### config.mk
export PLATFORM = ihp-sg13g2
export DESIGN_NAME = switch_step_sequencer
export DESIGN_NICKNAME = d
export VERILOG_FILES = /design/src/rtl/switch_step_sequencer.sv
export SDC_FILE = /design/constraint.sdc
export NUM_CORES = 1
export LEC_CHECK = 0
export BUFFER_PORTS_ARGS = -buffer_cell sg13g2_buf_2
export CELL_PAD_IN_SITES_DETAIL_PLACEMENT = 0
export CELL_PAD_IN_SITES_GLOBAL_PLACEMENT = 1
export CORE_UTILIZATION = 38
export DETAILED_ROUTE_END_ITERATION = 10
export GPL_ROUTABILITY_DRIVEN = 0
export PLACE_DENSITY_LB_ADDON = 0.12
export SKIP_CTS_REPAIR_TIMING = 1
export SYNTH_ARGS = -nofsm -noshare
export SYNTH_HDL_FRONTEND = slang
export SYNTH_SLANG_ARGS = --single-unit
export TNS_END_PERCENT = 5
### constraint.sdc
create_clock -name CLOCK_50 -period 2.52 [get_ports CLOCK_50]
set_clock_uncertainty 0.15 [all_clocks]
set_input_delay 0.252 -clock CLOCK_50 [delete_from_list [all_inputs] [get_ports CLOCK_50]]
set_output_delay 0.252 -clock CLOCK_50 [all_outputs]
set_load 0.01 [all_outputs]
### src/rtl/switch_step_sequencer.sv
// switch_step_sequencer
//   Debounces four raw coin/key switches and turns each clean, single-switch
//   press into exactly one step handed to a downstream state machine with a
//   valid/ready handshake. Multi-switch presses are rejected with a pulse.
//
//   Optional feature macro: STEP_ERR_CNT_EN adds the saturating err_count
//   port and its register.
//
// Ports
//   CLOCK_50    in   1  system clock, rising edge
//   reset_n     in   1  asynchronous active-low reset
//   sw          in   4  raw asynchronous switches, active-high
//   step_ready  in   1  downstream accepts the step this cycle
//   step_valid  out  1  step_code holds a qualified press
//   step_code   out  2  index of the pressed switch
//   step_count  out  8  accepted steps since reset, wrapping
//   busy        out  1  FSM is not idle
//   err_multi   out  1  one-cycle pulse on a rejected multi-switch press
//   err_count   out  8  rejected presses, saturating (STEP_ERR_CNT_EN only)
module switch_step_sequencer #(
    parameter int DEBOUNCE_CYCLES = 16,
    parameter int CNT_W           = 16
) (
    input  logic       CLOCK_50,
    input  logic       reset_n,
    input  logic [3:0] sw,
    input  logic       step_ready,
    output logic       step_valid,
    output logic [1:0] step_code,
    output logic [7:0] step_count,
    output logic       busy,
    output logic       err_multi
`ifdef STEP_ERR_CNT_EN
    ,
    output logic [7:0] err_count
`endif
);

    localparam logic [CNT_W-1:0] CNT_MAX = CNT_W'(DEBOUNCE_CYCLES - 1);

    typedef enum logic [2:0] {
        IDLE,
        DB_PRESS,
        ISSUE,
        WAIT_REL,
        DB_REL
    } state_t;

    state_t           state, state_d;
    logic [3:0]       sw_m, sw_s;
    logic [3:0]       sample, sample_d;
    logic [CNT_W-1:0] cnt, cnt_d;
    logic             err_d;
    logic             accept;
    logic             one_hot;

    function automatic logic [1:0] encode(input logic [3:0] v);
        logic [1:0] c;
        c = 2'd0;
        if (v[1]) c = 2'd1;
        if (v[2]) c = 2'd2;
        if (v[3]) c = 2'd3;
        return c;
    endfunction

    assign one_hot = (sample != 4'd0) && ((sample & (sample - 4'd1)) == 4'd0);

    // Two-flop synchronizer; only sw_s is ever looked at by the FSM.
    always_ff @(posedge CLOCK_50 or negedge reset_n) begin
        if (!reset_n) begin
            sw_m <= 4'd0;
            sw_s <= 4'd0;
        end else begin
            sw_m <= sw;
            sw_s <= sw_m;
        end
    end

    always_ff @(posedge CLOCK_50 or negedge reset_n) begin
        if (!reset_n) begin
            state  <= IDLE;
            sample <= 4'd0;
            cnt    <= '0;
        end else begin
            state  <= state_d;
            sample <= sample_d;
            cnt    <= cnt_d;
        end
    end

    always_comb begin
        state_d  = state;
        sample_d = sample;
        cnt_d    = cnt;
        err_d    = 1'b0;
        accept   = 1'b0;
        case (state)
            IDLE: begin
                if (sw_s != 4'd0) begin
                    sample_d = sw_s;
                    cnt_d    = '0;
                    state_d  = DB_PRESS;
                end
            end
            DB_PRESS: begin
                if (sw_s != sample) begin
                    state_d = IDLE;
                end else if (cnt == CNT_MAX) begin
                    if (one_hot) begin
                        state_d = ISSUE;
                    end else begin
                        err_d   = 1'b1;
                        state_d = WAIT_REL;
                    end
                end else begin
                    cnt_d = cnt + 1'b1;
                end
            end
            // Switch activity is deliberately ignored here so the offered
            // step cannot be withdrawn before the consumer takes it.
            ISSUE: begin
                if (step_ready) begin
                    accept  = 1'b1;
                    state_d = WAIT_REL;
                end
            end
            WAIT_REL: begin
                if (sw_s == 4'd0) begin
                    cnt_d   = '0;
                    state_d = DB_REL;
                end
            end
            DB_REL: begin
                if (sw_s != 4'd0) begin
                    state_d = WAIT_REL;
                end else if (cnt == CNT_MAX) begin
                    state_d = IDLE;
                end else begin
                    cnt_d = cnt + 1'b1;
                end
            end
            default: state_d = IDLE;
        endcase
    end

    // Outputs are flops loaded from the next state, so they line up with the
    // state register and have no combinational path from sw or step_ready.
    always_ff @(posedge CLOCK_50 or negedge reset_n) begin
        if (!reset_n) begin
            step_valid <= 1'b0;
            step_code  <= 2'd0;
            step_count <= 8'd0;
            busy       <= 1'b0;
            err_multi  <= 1'b0;
        end else begin
            step_valid <= (state_d == ISSUE);
            busy       <= (state_d != IDLE);
            err_multi  <= err_d;
            if (state == DB_PRESS && state_d == ISSUE)
                step_code <= encode(sample);
            if (accept)
                step_count <= step_count + 8'd1;
        end
    end

`ifdef STEP_ERR_CNT_EN
    always_ff @(posedge CLOCK_50 or negedge reset_n) begin
        if (!reset_n)
            err_count <= 8'd0;
        else if (err_d && err_count != 8'hFF)
            err_count <= err_count + 8'd1;
    end
`endif

endmodule

# Word level (Yosys, flattened, before mapping)
# Cells that the tools add are included.
[word_totals]
register_bits = 44
latchBits = 0
mem_bits_rw = 0
rom_bits = 0
inputBits = 7
output_inout_bits = 13
elab_cells = 60
mem_count = 0
[op_classes]
add_sub_neg = 3
multipliers = 0
div = 0
n_lt_le_gt_ge = 0
eq_ne = 11
shift = 0
n_mux = 24
n_bitwise = 1
n_reduce_logical = 11
[op_table]
columns = ["op", "count"]
rows = [
  ["16-bit two-way mux", 5],
  ["16-bit case mux with 4 select lines", 1],
  ["3-bit two-way mux", 7],
  ["16-bit by 1-bit adder with 16-bit output (second input constant)", 1],
  ["16-bit by 4-bit == test with 1-bit output (second input constant)", 1],
  ["3-bit case mux with 5 select lines", 1],
  ["4-bit nonzero test", 3],
  ["3-bit by 2-bit == test with 1-bit output (second input constant)", 3],
  ["8-bit by 1-bit adder with 8-bit output (second input constant)", 1],
  ["4-bit logical NOT", 2],
  ["1-bit two-way mux", 8],
  ["2-bit != test (second input constant)", 4],
  ["5-bit AND reduction", 1],
  ["4-bit AND", 1],
  ["2-bit two-way mux", 2],
  ["4-bit != test", 1],
  ["4-bit by 1-bit subtractor with 4-bit output (second input constant)", 1],
  ["3-bit by 1-bit == test with 1-bit output (second input constant)", 1],
  ["3-bit == test (second input constant)", 1],
  ["3-bit logical NOT", 1],
  ["3-bit nonzero test", 1],
  ["1-bit logical AND", 2],
  ["2-bit AND reduction", 1],
]

# Depth between registers and ports, before layout
# Gate-level depths: netlist of the first run.
[depth]
depth_word = 10
ltp_mapped = 8
ltp_nobuf = 5

# Worst setup path before layout of the first run
# OpenSTA, ideal clock, no wires.
[synth_timing]
path_type = "register to register"
start = "reg cnt[2]"
end = "reg cnt[15]"
setup_ps = 122
arrival_ps = 1025
t_required_ps = 2248
slack_ps = 1223
stages_incl_launch_ff = 9
path_buffers = 3
synth_period_minus_slack_ps = 1297
path_cell_list = "dfrbpq_1 and4_1 buf_8 and4_1 a22oi_1 buf_4 buf_8 nand4_1 mux2_1"
[synth_between]
elab_chain_cells = 4
elab_cells_between_ends = 6
cone_classes = "add/sub (1); eq/ne (1); mux (4)"
[synth_rtl]
columns = ["item", "line_no", "text"]
rows = [
  ["from (decl)", "52", "logic [CNT_W-1:0] cnt, cnt_d;"],
  ["from (signal assigned)", "87", "cnt <= cnt_d;"],
  ["16-bit by 1-bit adder with 16-bit output or 16-bit by 4-bit == test with 1-bit output (tied branches)", "--", ""],
  ["16-bit two-way mux *", "108, 136", ""],
  ["16-bit two-way mux, on equally long branches", "134, 106", ""],
  ["16-bit case mux with 4 select lines *", "97", "case (state)"],
]
# Every way passes the cells marked *; elsewhere a longest branch is shown, timed or not. The select of a mux whose other input is x is not followed.
# A chain may end at the register's enable or synchronous reset.

# Worst setup path in the final report of the first run
[layout_timing]
start = "reg sw_s[1]"
end = "reg cnt[5]"
[layout_between]
elab_chain_cells = 3
elab_cells_between_ends = 8
cone_classes = "eq/ne (5); reduce/logical (3)"
[layout_rtl]
columns = ["item", "line_no", "text"]
rows = [
  ["from (decl)", "50", "logic [3:0] sw_m, sw_s;"],
  ["from (signal assigned)", "75", "sw_s <= sw_m;"],
  ["4-bit != test, or another cell as far along", "106", "if (sw_s != sample) begin"],
  ["2-bit != test (no line)", "--", ""],
  ["5-bit AND reduction (no line) *", "--", ""],
]
# Every way passes the cells marked *; elsewhere a longest branch is shown, timed or not.

==> metrics.cfg, run 1 <==
[timing]
fin_crit_sh_pct = 69.7
rsz0062_at_grt = no
finalCriticalPeriod_ns = 1.76
whs_ns = 0.0462
final-hold-violation-count = 0
fmax_ghz = 0.569
drv_fanout = 0
slew_violations = 0
setup_viol = 0
worstMarginPinSlew_ns = 0.299
slew_headroom_pct = 88.1
fin_tns_setup_ns = 0

[grt]
overflow = 0
track_usage_pct = 4.93
antenna_found_initial = 0
grt_max_degree = 9
grt_pass1_vias = 1764
grt_first_pass_wirelength_um = 10700

[clock_tree]
cts_buffer_depth = 2
cts_made_buffers = 9
cts_num_sinks = 44
path_clk_slew_ns = 0.05
cts_root_buf = buf_4
cts_tree = built
clk_latency_ns = 0.24
h-tree-depth = 3

[synthesis]
synth_cell_types = 31
ys_seq_area_share_pct = 51.0
yosysWarnings = 1
synthSimpleGateAreaFrac_pct = 18.2
synth_area_per_cell_um2 = 18.4
ys_top_cells_by_count = 44 x dfrbpq_1, 34 x a21oi_1, 20 x mux2_1, 18 x inv_1, 13 x nand4_1
synthMuxAreaShare_pct = 9.06
synth_flop_cell = dfrbpq_1
synth_nets = 237
ys_seq_elements = 44
syn-cell-area_mm2 = 0.00423
syn_inst = 230
synth_most_common_cell = dfrbpq_1
yosys.area.top_type = dfrbpq_1
synth_comb_area_leader = simple AND/OR/NAND/NOR gates
synth-xor-area-share_pct = 4.46
synth.area.top_cells = dfrbpq_1 51%, mux2_1 8.6%, a21oi_1 7.3%
synth-compound-area-share_pct = 9.61
yosys.area.top_type_share_pct = 51.0

[route]
wl_metal4_um = 36
drt-initial-drc-count = 100
antenna_left = 0
routed_wl_um = 6500
topRoutingLayerUsed = Metal4
vias = 1718
first_pass_iters = 4
drc = 0
routedWlPerCell_um = 23.8
viasPerCell = 6.29
wl_metal3_um = 3070
wl_metal2_um = 3390

[hold_path]
hold_start = sw_m[0]$_DFF_PN0_
hold_path.class = register to register

[critical_path]
crit_type = register to register
cp_slowest_cell = or4_1
max_stage_delay_ns = 0.29
end_kind = register
path_cells = or4_1 > nor3_2 > or3_2 > buf_1 > buf_1 > buf_1 > nand4_1 > mux2_1
cp_top_family = simple AND/OR/NAND/NOR gates
r2r_start = sw_s[1]$_DFF_PN0_
critPathBufInv = 3
ff2ff_setup_slack_ns = 0.76
crit_path_max_fanout = 8
cp.arrival_ns = 1.73
crit_top_cell = buf_1
startpoint_type = register
cp-startpoint = sw_s[1]$_DFF_PN0_
crit_required_ns = 2.50

[floorplan]
die_h_um = 140
dieArea_mm2 = 0.0197
num_rows = 27
start_util_pct = 39.4
core-area_mm2 = 0.0107
die_w_um = 140
io_pins = 20
nWellTaps = 0

[finish]
nNetsFinal = 278
areaGrowthSynthToFinish_pct = 7.42
drive_gt1_share_pct = 11.7
fillers = 662
n_antenna_cell = 0
postLayoutCellArea_mm2 = 0.00454

[status]
status = completed

[power_and_ir_drop]
combPwrFrac_pct = 26.0
p_int_mw = 1.40
power_frac_seq_pct = 58.3
peakVddDrop_mv = 4.48
pwr-share-clk_pct = 15.7
netSwitchingFraction_pct = 26.3
power_switching_uw = 497
power_density_mw_per_mm2 = 417
p_leak_nw = 404

[placement]
port_buffers = 19
dpl_cell_area_mm2 = 0.00432
dp_hpwl_um = 4790

[flow_run]
drv_cap = 0

-- path summary, 6_finish.rpt --
check	end	depth (start not counted)
max	cnt[5]$_DFFE_PN0P_	8
min	sw_s[0]$_DFF_PN0_	0
max reg2reg	cnt[5]$_DFFE_PN0P_	8
min reg2reg	sw_s[0]$_DFF_PN0_	0
max in group asynchronous	state[0]$_DFF_PN0_	3
min in group asynchronous	sw_m[1]$_DFF_PN0_	1
-- stage by stage --
stage	util (%)	std cells	power, mW	setup WS, ns
finish	42.3	273	1.89	0.764
CTS	41.7	269	1.91	0.777
global placement	40.3	256	1.61	0.831
floorplan	-	230	1.56	1.22
global route	42.3	273	2.00	0.658
detailed placement	40.3	256	1.61	0.797
-- state kept, by name, summed over array words and instances, names as in the netlist --
signal / flops
busy: 1
cnt: 16
err_multi: 1
sample: 4
state: 3
step_code: 2
step_count: 8
step_valid: 1
sw_m: 4
sw_s: 4
-- worst register-to-register path: cells and delay by family (launching register included) --
kind,cells,stage delay [ns]
buffers and inverters,3,0.45
DFF,1,0.20
muxes,1,0.16
and+or+nand+nor,4,0.69
-- power by group through the flow --
stage	sequential, mW	combinational [mW]	clock (mW)
after floorplan	1.10	0.454	0
after global placement	1.12	0.490	0
after detailed placement	1.12	0.490	0
after CTS	1.10	0.494	0.309
after global routing	1.11	0.556	0.334
final	1.10	0.493	0.297
-- layout by cell type (no fill, tap or decap), types with 4 or more instances in the layout --
master | synthesis | routed
dfrbpq_1 | 44 | 44
a21oi_1 | 34 | 34
inv_1 | 18 | 22
buf_1 | 3 | 21
mux2_1 | 20 | 20
buf_2 | 3 | 19
nand4_1 | 13 | 13
nand3_1 | 11 | 11
nor2_1 | 10 | 10
xnor2_1 | 10 | 10
buf_4 | 1 | 9
nand2_1 | 8 | 8
nor4_1 | 7 | 7
nand2b_1 | 7 | 7
and4_1 | 5 | 5
dlygate4sd3_1 | 0 | 4
-- cell families after synthesis --
group,after synthesis
and+or+nand+nor,77
xor gates and xnor gates,13
AOI/OAI and AO/OA,43
muxes,21
buffers and inverters,32
DFF,44
-- per-layer routing --
| metal | GRT usage [%] | vias to the layer above |
|---|---|---|
| Metal1 | - | 934 |
| Metal2 | 12.2 | 773 |
| Metal3 | 7.99 | 11 |
| Metal4 | 0 | 0 |
| Metal5 | 0 | - |
-- final cells by class --
cell class	count	area, um2	area share, %
Multi-Input combinational cell	154	1750	38.4
Sequential cell	44	2160	47.5
Inverter	18	98.0	2.16
Timing Repair Buffer	44	390	8.59
Clock inverter	4	21.8	0.479
Clock buffer	9	131	2.88
(Power assumes the default switching activity.)
==> run 2: changes to the inputs <==
Clock period 2.52 ns to 1.5 ns, I/O delays scaled along.
==> run 2 against run 1 <==
Compared with the run above: wire length rose by 3.8%; highest routed layer unchanged; register-to-register slack worse by 0.69 ns; critical endpoint is now cnt[13]$_DFFE_PN0P_; sequential power rose by 67%; first-iteration DRC count shrank 63%; global-route usage grew 0.072 points.
==> metrics.cfg, run 2 (synthesis gave the netlist of run 1 again) <==
[timing]
fmax_ghz = 0.703  ; +23%
slew_headroom_pct = 90.6  ; +2.5 points
finalCriticalPeriod_ns = 1.42  ; -0.334 ns
worstMarginPinSlew_ns = 0.236  ; -0.0632 ns
setup_viol = 0  ; unchanged
drv_fanout = 0  ; unchanged
fin_crit_sh_pct = 94.8  ; +25 points
slew_violations = 0  ; unchanged
final-hold-violation-count = 0  ; unchanged
rsz0062_at_grt = yes
setup_slack_ns = 0.0775  ; -0.686 ns

[route]
vias = 1783  ; +3.8%
first_pass_iters = 4  ; unchanged
routed_wl_um = 6740  ; +3.8%
drc = 0  ; unchanged
antenna_left = 0  ; unchanged
viasPerCell = 5.94  ; -5.6%
routedWlPerCell_um = 22.5  ; -5.5%
drt-initial-drc-count = 37  ; -63%

[critical_path]
cp.arrival_ns = 1.39  ; -0.34 ns
path_cells = or4_1 > nor3_2 > or3_2 > buf_4 > buf_1 > a21oi_1 > mux2_1
critPathBufInv = 2  ; -1
cp_slowest_cell = or4_1
cp_top_family = simple AND/OR/NAND/NOR gates
startpoint_type = register
end_kind = register
crit_path_max_fanout = 7  ; -1
max_stage_delay_ns = 0.25  ; -0.04 ns
crit_required_ns = 1.47  ; -1.03 ns
crit_type = register to register

[clock_tree]
path_clk_slew_ns = 0.05  ; about the same
clk_latency_ns = 0.23  ; about the same
cts_root_buf = buf_4
h-tree-depth = 3  ; unchanged
cts_buffer_depth = 2  ; unchanged
cts_num_sinks = 44  ; unchanged
cts_made_buffers = 9  ; unchanged
cts_tree = built

[floorplan]
start_util_pct = 39.4  ; unchanged
die_h_um = 140  ; unchanged
io_pins = 20  ; unchanged
die_w_um = 140  ; unchanged
dieArea_mm2 = 0.0197  ; unchanged
num_rows = 27  ; unchanged
nWellTaps = 0  ; unchanged
core-area_mm2 = 0.0107  ; unchanged

[placement]
port_buffers = 19  ; unchanged
dp_slack_ns = 0.0487  ; -0.749 ns
dp_hpwl_um = 5150  ; +7.6%

[power_and_ir_drop]
power_mw = 3.29  ; +74%
p_leak_nw = 390  ; -3.4%
power_density_mw_per_mm2 = 681  ; +63%
peakVddDrop_mv = 4.10  ; -8.4%

[finish]
final_cell_mix = 40 x dfrbpq_1, 37 x buf_1, 34 x a21oi_1
nNetsFinal = 305  ; +9.7%
layout_commonest_cell = dfrbpq_1
drive_gt1_share_pct = 15.7  ; +3.9 points
n_antenna_cell = 0  ; unchanged
top_register = cnt
largest_reg_flops = 16  ; unchanged
fillers = 649  ; -2.0%
top_regs = cnt x16, step_count x8
areaGrowthSynthToFinish_pct = 14.3

[grt]
grt_first_pass_wirelength_um = 11000  ; +2.6%
track_usage_pct = 5.00  ; +0.072 points
antenna_found_initial = 0  ; unchanged
overflow = 0  ; unchanged
grt_pass1_vias = 1824  ; +3.4%
grt_max_degree = 9  ; unchanged

[status]
status = completed

[flow_run]
drv_cap = 0  ; unchanged

[hold_path]
hold_path.class = register to register

## run 2: cell types whose count changed in the layout (fill, tap and decap cells not counted)
| cell | change |
|---|---|
| nor4_1 | -2 |
| buf_8 | +1 |
| nor4_2 | +2 |
| buf_1 | +16 |
| buf_4 | +3 |
| dlygate4sd3_1 | +2 |
| dfrbpq_2 | +4 |
| dfrbpq_1 | -4 |
| buf_2 | +5 |
## run 2: metrics by stage
stage	util (%)	instances	hold WS (ns)	setup TNS, ns	instance area [um2]
after floorplan	-	230	0.0322	0	4230
after global placement	42.1	279	0.0346	0	4520
after detailed placement	42.1	279	0.0342	0	4520
after CTS	43.5	292	-0.157	0	4670
after global routing	45.0	300	0.0463	-0.0499	4830
final	45.0	300	0.0421	0	4830
## run 2: report_power, final
group	switching (mW)	internal, mW
clock network	0.262	0.228
registers	0.0734	1.77
logic	0.513	0.442
total	0.848	2.44
## run 2: cell type report
class                      count  area, um2  share of cell area (%)
sequential                    44       2160                    44.8
multi-input combinational    154       1770                    36.6
timing repair buffer          71        651                    13.5
clock buffer                   9        131                    2.70
inverter                      18       98.0                    2.03
clock inverter                 4       21.8                   0.451
## run 2: routing by layer
metal | share of wire (%) | GRT usage (%) | vias up | routed length, um
Metal1 | - | - | 990 | -
Metal4 | 0.34 | 0 | 0 | 23
Metal5 | 0 | 0 | - | 0
Metal3 | 48 | 8.51 | 12 | 3230
Metal2 | 52 | 11.8 | 781 | 3490
## run 2: path summary, 6_finish.rpt
check	slack (ns)	end	from	depth (start not counted)
worst max-delay path	0.08	cnt[13]$_DFFE_PN0P_	sw_s[0]$_DFF_PN0_	7
worst min-delay path	0.04	sw_s[0]$_DFF_PN0_	sw_m[0]$_DFF_PN0_	0
worst max register to register	0.08	cnt[13]$_DFFE_PN0P_	sw_s[0]$_DFF_PN0_	7
worst min register to register	0.04	sw_s[0]$_DFF_PN0_	sw_m[0]$_DFF_PN0_	0
max in group asynchronous	0.42	cnt[12]$_DFFE_PN0P_	reset_n	4
min in group asynchronous	0.37	sw_s[3]$_DFF_PN0_	reset_n	2
==> run 3: changes to the inputs <==
Settings changed: TNS_END_PERCENT 5 to default.
Clock period 1.5 ns to 1.46 ns, I/O delays scaled along.
==> run 3 against run 2 <==
Compared with the run above: die area is the same; design area up 3.7%; critical path depth decreased by 1; sequential share of layout area down 1.4 points; register-to-register slack about the same; worst hold slack got worse by 0.0025 ns; final cell count rose by 3.3%; critical path type unchanged; highest routed layer unchanged.
==> metrics.cfg, run 3 (synthesis gave the netlist of run 1 again) <==
[clock_tree]
cts_tree = built
cts_buffer_depth = 2  ; unchanged
cts_root_buf = buf_4
h-tree-depth = 3  ; unchanged
clk_latency_ns = 0.24  ; about the same
path_clk_slew_ns = 0.05  ; about the same
cts_num_sinks = 44  ; unchanged
cts_made_buffers = 9  ; unchanged

[finish]
n_antenna_cell = 0  ; unchanged
nNetsFinal = 315  ; +3.3%
multi_input_area_mm2 = 0.00180  ; +1.6%
postLayoutCellArea_mm2 = 0.00501  ; +3.7%
seq_area_mm2 = 0.00217  ; +0.50%
final_cell_mix = 43 x buf_1, 34 x a21oi_1, 34 x dfrbpq_1
layout_commonest_cell = buf_1
drive_gt1_share_pct = 19.7  ; +4.0 points
fin_cells = 310  ; +3.3%
top_register = cnt
areaGrowthSynthToFinish_pct = 18.5
fillers = 650  ; +0.15%
top_regs = cnt x16, step_count x8
largest_reg_flops = 16  ; unchanged

[grt]
grt_pass1_vias = 1934  ; +6.0%
antenna_found_initial = 0  ; unchanged
track_usage_pct = 5.29  ; +0.29 points
grt_max_degree = 9  ; unchanged
grt_first_pass_wirelength_um = 11700  ; +6.4%
overflow = 0  ; unchanged

[placement]
place_inst = 279  ; unchanged
port_buffers = 19  ; unchanged
dpl_cell_area_mm2 = 0.00455  ; +0.68%
dp_hpwl_um = 5250  ; +1.8%

[floorplan]
die_h_um = 140  ; unchanged
die_w_um = 140  ; unchanged
nWellTaps = 0  ; unchanged
start_util_pct = 39.4  ; unchanged
dieArea_mm2 = 0.0197  ; unchanged
num_rows = 27  ; unchanged
io_pins = 20  ; unchanged
core-area_mm2 = 0.0107  ; unchanged

[route]
antenna_left = 0  ; unchanged
viasPerCell = 5.85  ; -1.5%
wl_metal2_um = 3850  ; +10%
vias = 1814  ; +1.7%
wl_metal3_um = 3160  ; -2.2%
routedWlPerCell_um = 22.8  ; +1.5%
wl_metal4_um = 65  ; +180%
drt-initial-drc-count = 79  ; +110%
first_pass_iters = 4  ; unchanged
drc = 0  ; unchanged
routed_wl_um = 7070  ; +4.9%

[timing]
setup_viol = 0  ; unchanged
finalCriticalPeriod_ns = 1.39  ; -0.0318 ns
drv_fanout = 0  ; unchanged
rsz0062_at_grt = yes
fmax_ghz = 0.719  ; +2.3%
final-hold-violation-count = 0  ; unchanged
slew_headroom_pct = 90.8  ; +0.19 points
slew_violations = 0  ; unchanged
fin_crit_sh_pct = 95.3  ; +0.42 points
worstMarginPinSlew_ns = 0.231  ; -0.00472 ns

[critical_path]
crit_cells = 6  ; -1
critPathBufInv = 1  ; -1
max_stage_delay_ns = 0.25  ; about the same
cp_slowest_cell = or4_1
worst_r2r_path_depth = 6  ; -1
cp_top_family = simple AND/OR/NAND/NOR gates
crit_type = register to register
startpoint_type = register
path_cells = or4_1 > nor3_2 > or3_2 > buf_4 > and3_1 > mux2_1
crit_path_max_fanout = 8  ; +1
crit_required_ns = 1.43  ; -0.04 ns
cp.arrival_ns = 1.36  ; -0.03 ns
end_kind = register

[hold_path]
hold_path.class = register to register
hold_depth = 0  ; unchanged

[flow_run]
drv_cap = 0  ; unchanged

[power_and_ir_drop]
power_density_mw_per_mm2 = 702  ; +3.1%
p_leak_nw = 381  ; -2.3%
peakVddDrop_mv = 3.67  ; -10%

[status]
status = completed

-- run 3: through the flow --
step / worst slack, ns / total power, mW / hold slack (ns) / TNS [ns] / utilization, %
global route: -0.0490 / 3.74 / 0.0452 / -0.274 / 46.7
global placement: -0.0490 / 2.90 / 0.0340 / -0.571 / 42.4
detailed placement: -0.0330 / 2.91 / 0.0342 / -0.225 / 42.4
floorplan: 0.163 / 2.69 / 0.0282 / 0 / -
finish: 0.0693 / 3.52 / 0.0395 / 0 / 46.7
CTS: -0.0479 / 3.43 / -0.163 / -0.548 / 43.8
-- run 3: path summary, 6_finish.rpt --
check | start | to | slack [ns]
worst max-delay path | sw_s[1]$_DFF_PN0_ | cnt[13]$_DFFE_PN0P_ | 0.07
worst min register to register | sw_m[0]$_DFF_PN0_ | sw_s[0]$_DFF_PN0_ | 0.04
worst max register to register | sw_s[1]$_DFF_PN0_ | cnt[13]$_DFFE_PN0P_ | 0.07
min in group asynchronous | reset_n | sw_m[0]$_DFF_PN0_ | 0.37
max in group asynchronous | reset_n | cnt[10]$_DFFE_PN0P_ | 0.41
worst min-delay path | sw_m[0]$_DFF_PN0_ | sw_s[0]$_DFF_PN0_ | 0.04
-- run 3: routing by layer --
layer   vias to the layer above  global-route usage [%]  part of all wire (%)
Metal2                      796                    13.3                    54
Metal3                       14                    8.42                    45
Metal5                        -                       0                     0
Metal4                        0                       0                  0.92
Metal1                     1004                       -                     -
-- run 3: cell type report --
cell class / instances / share of cell area, %
Clock buffer: 9 / 2.61
Timing Repair Buffer: 81 / 15.8
Inverter: 18 / 1.96
Sequential cell: 44 / 43.4
Multi-Input combinational cell: 154 / 35.9
Clock inverter: 4 / 0.435
-- run 3: report_power, final --
group	switching, mW	total, mW	internal (mW)
clock	0.272	0.507	0.235
combinational	0.557	1.12	0.561
sequential	0.0710	1.89	1.82
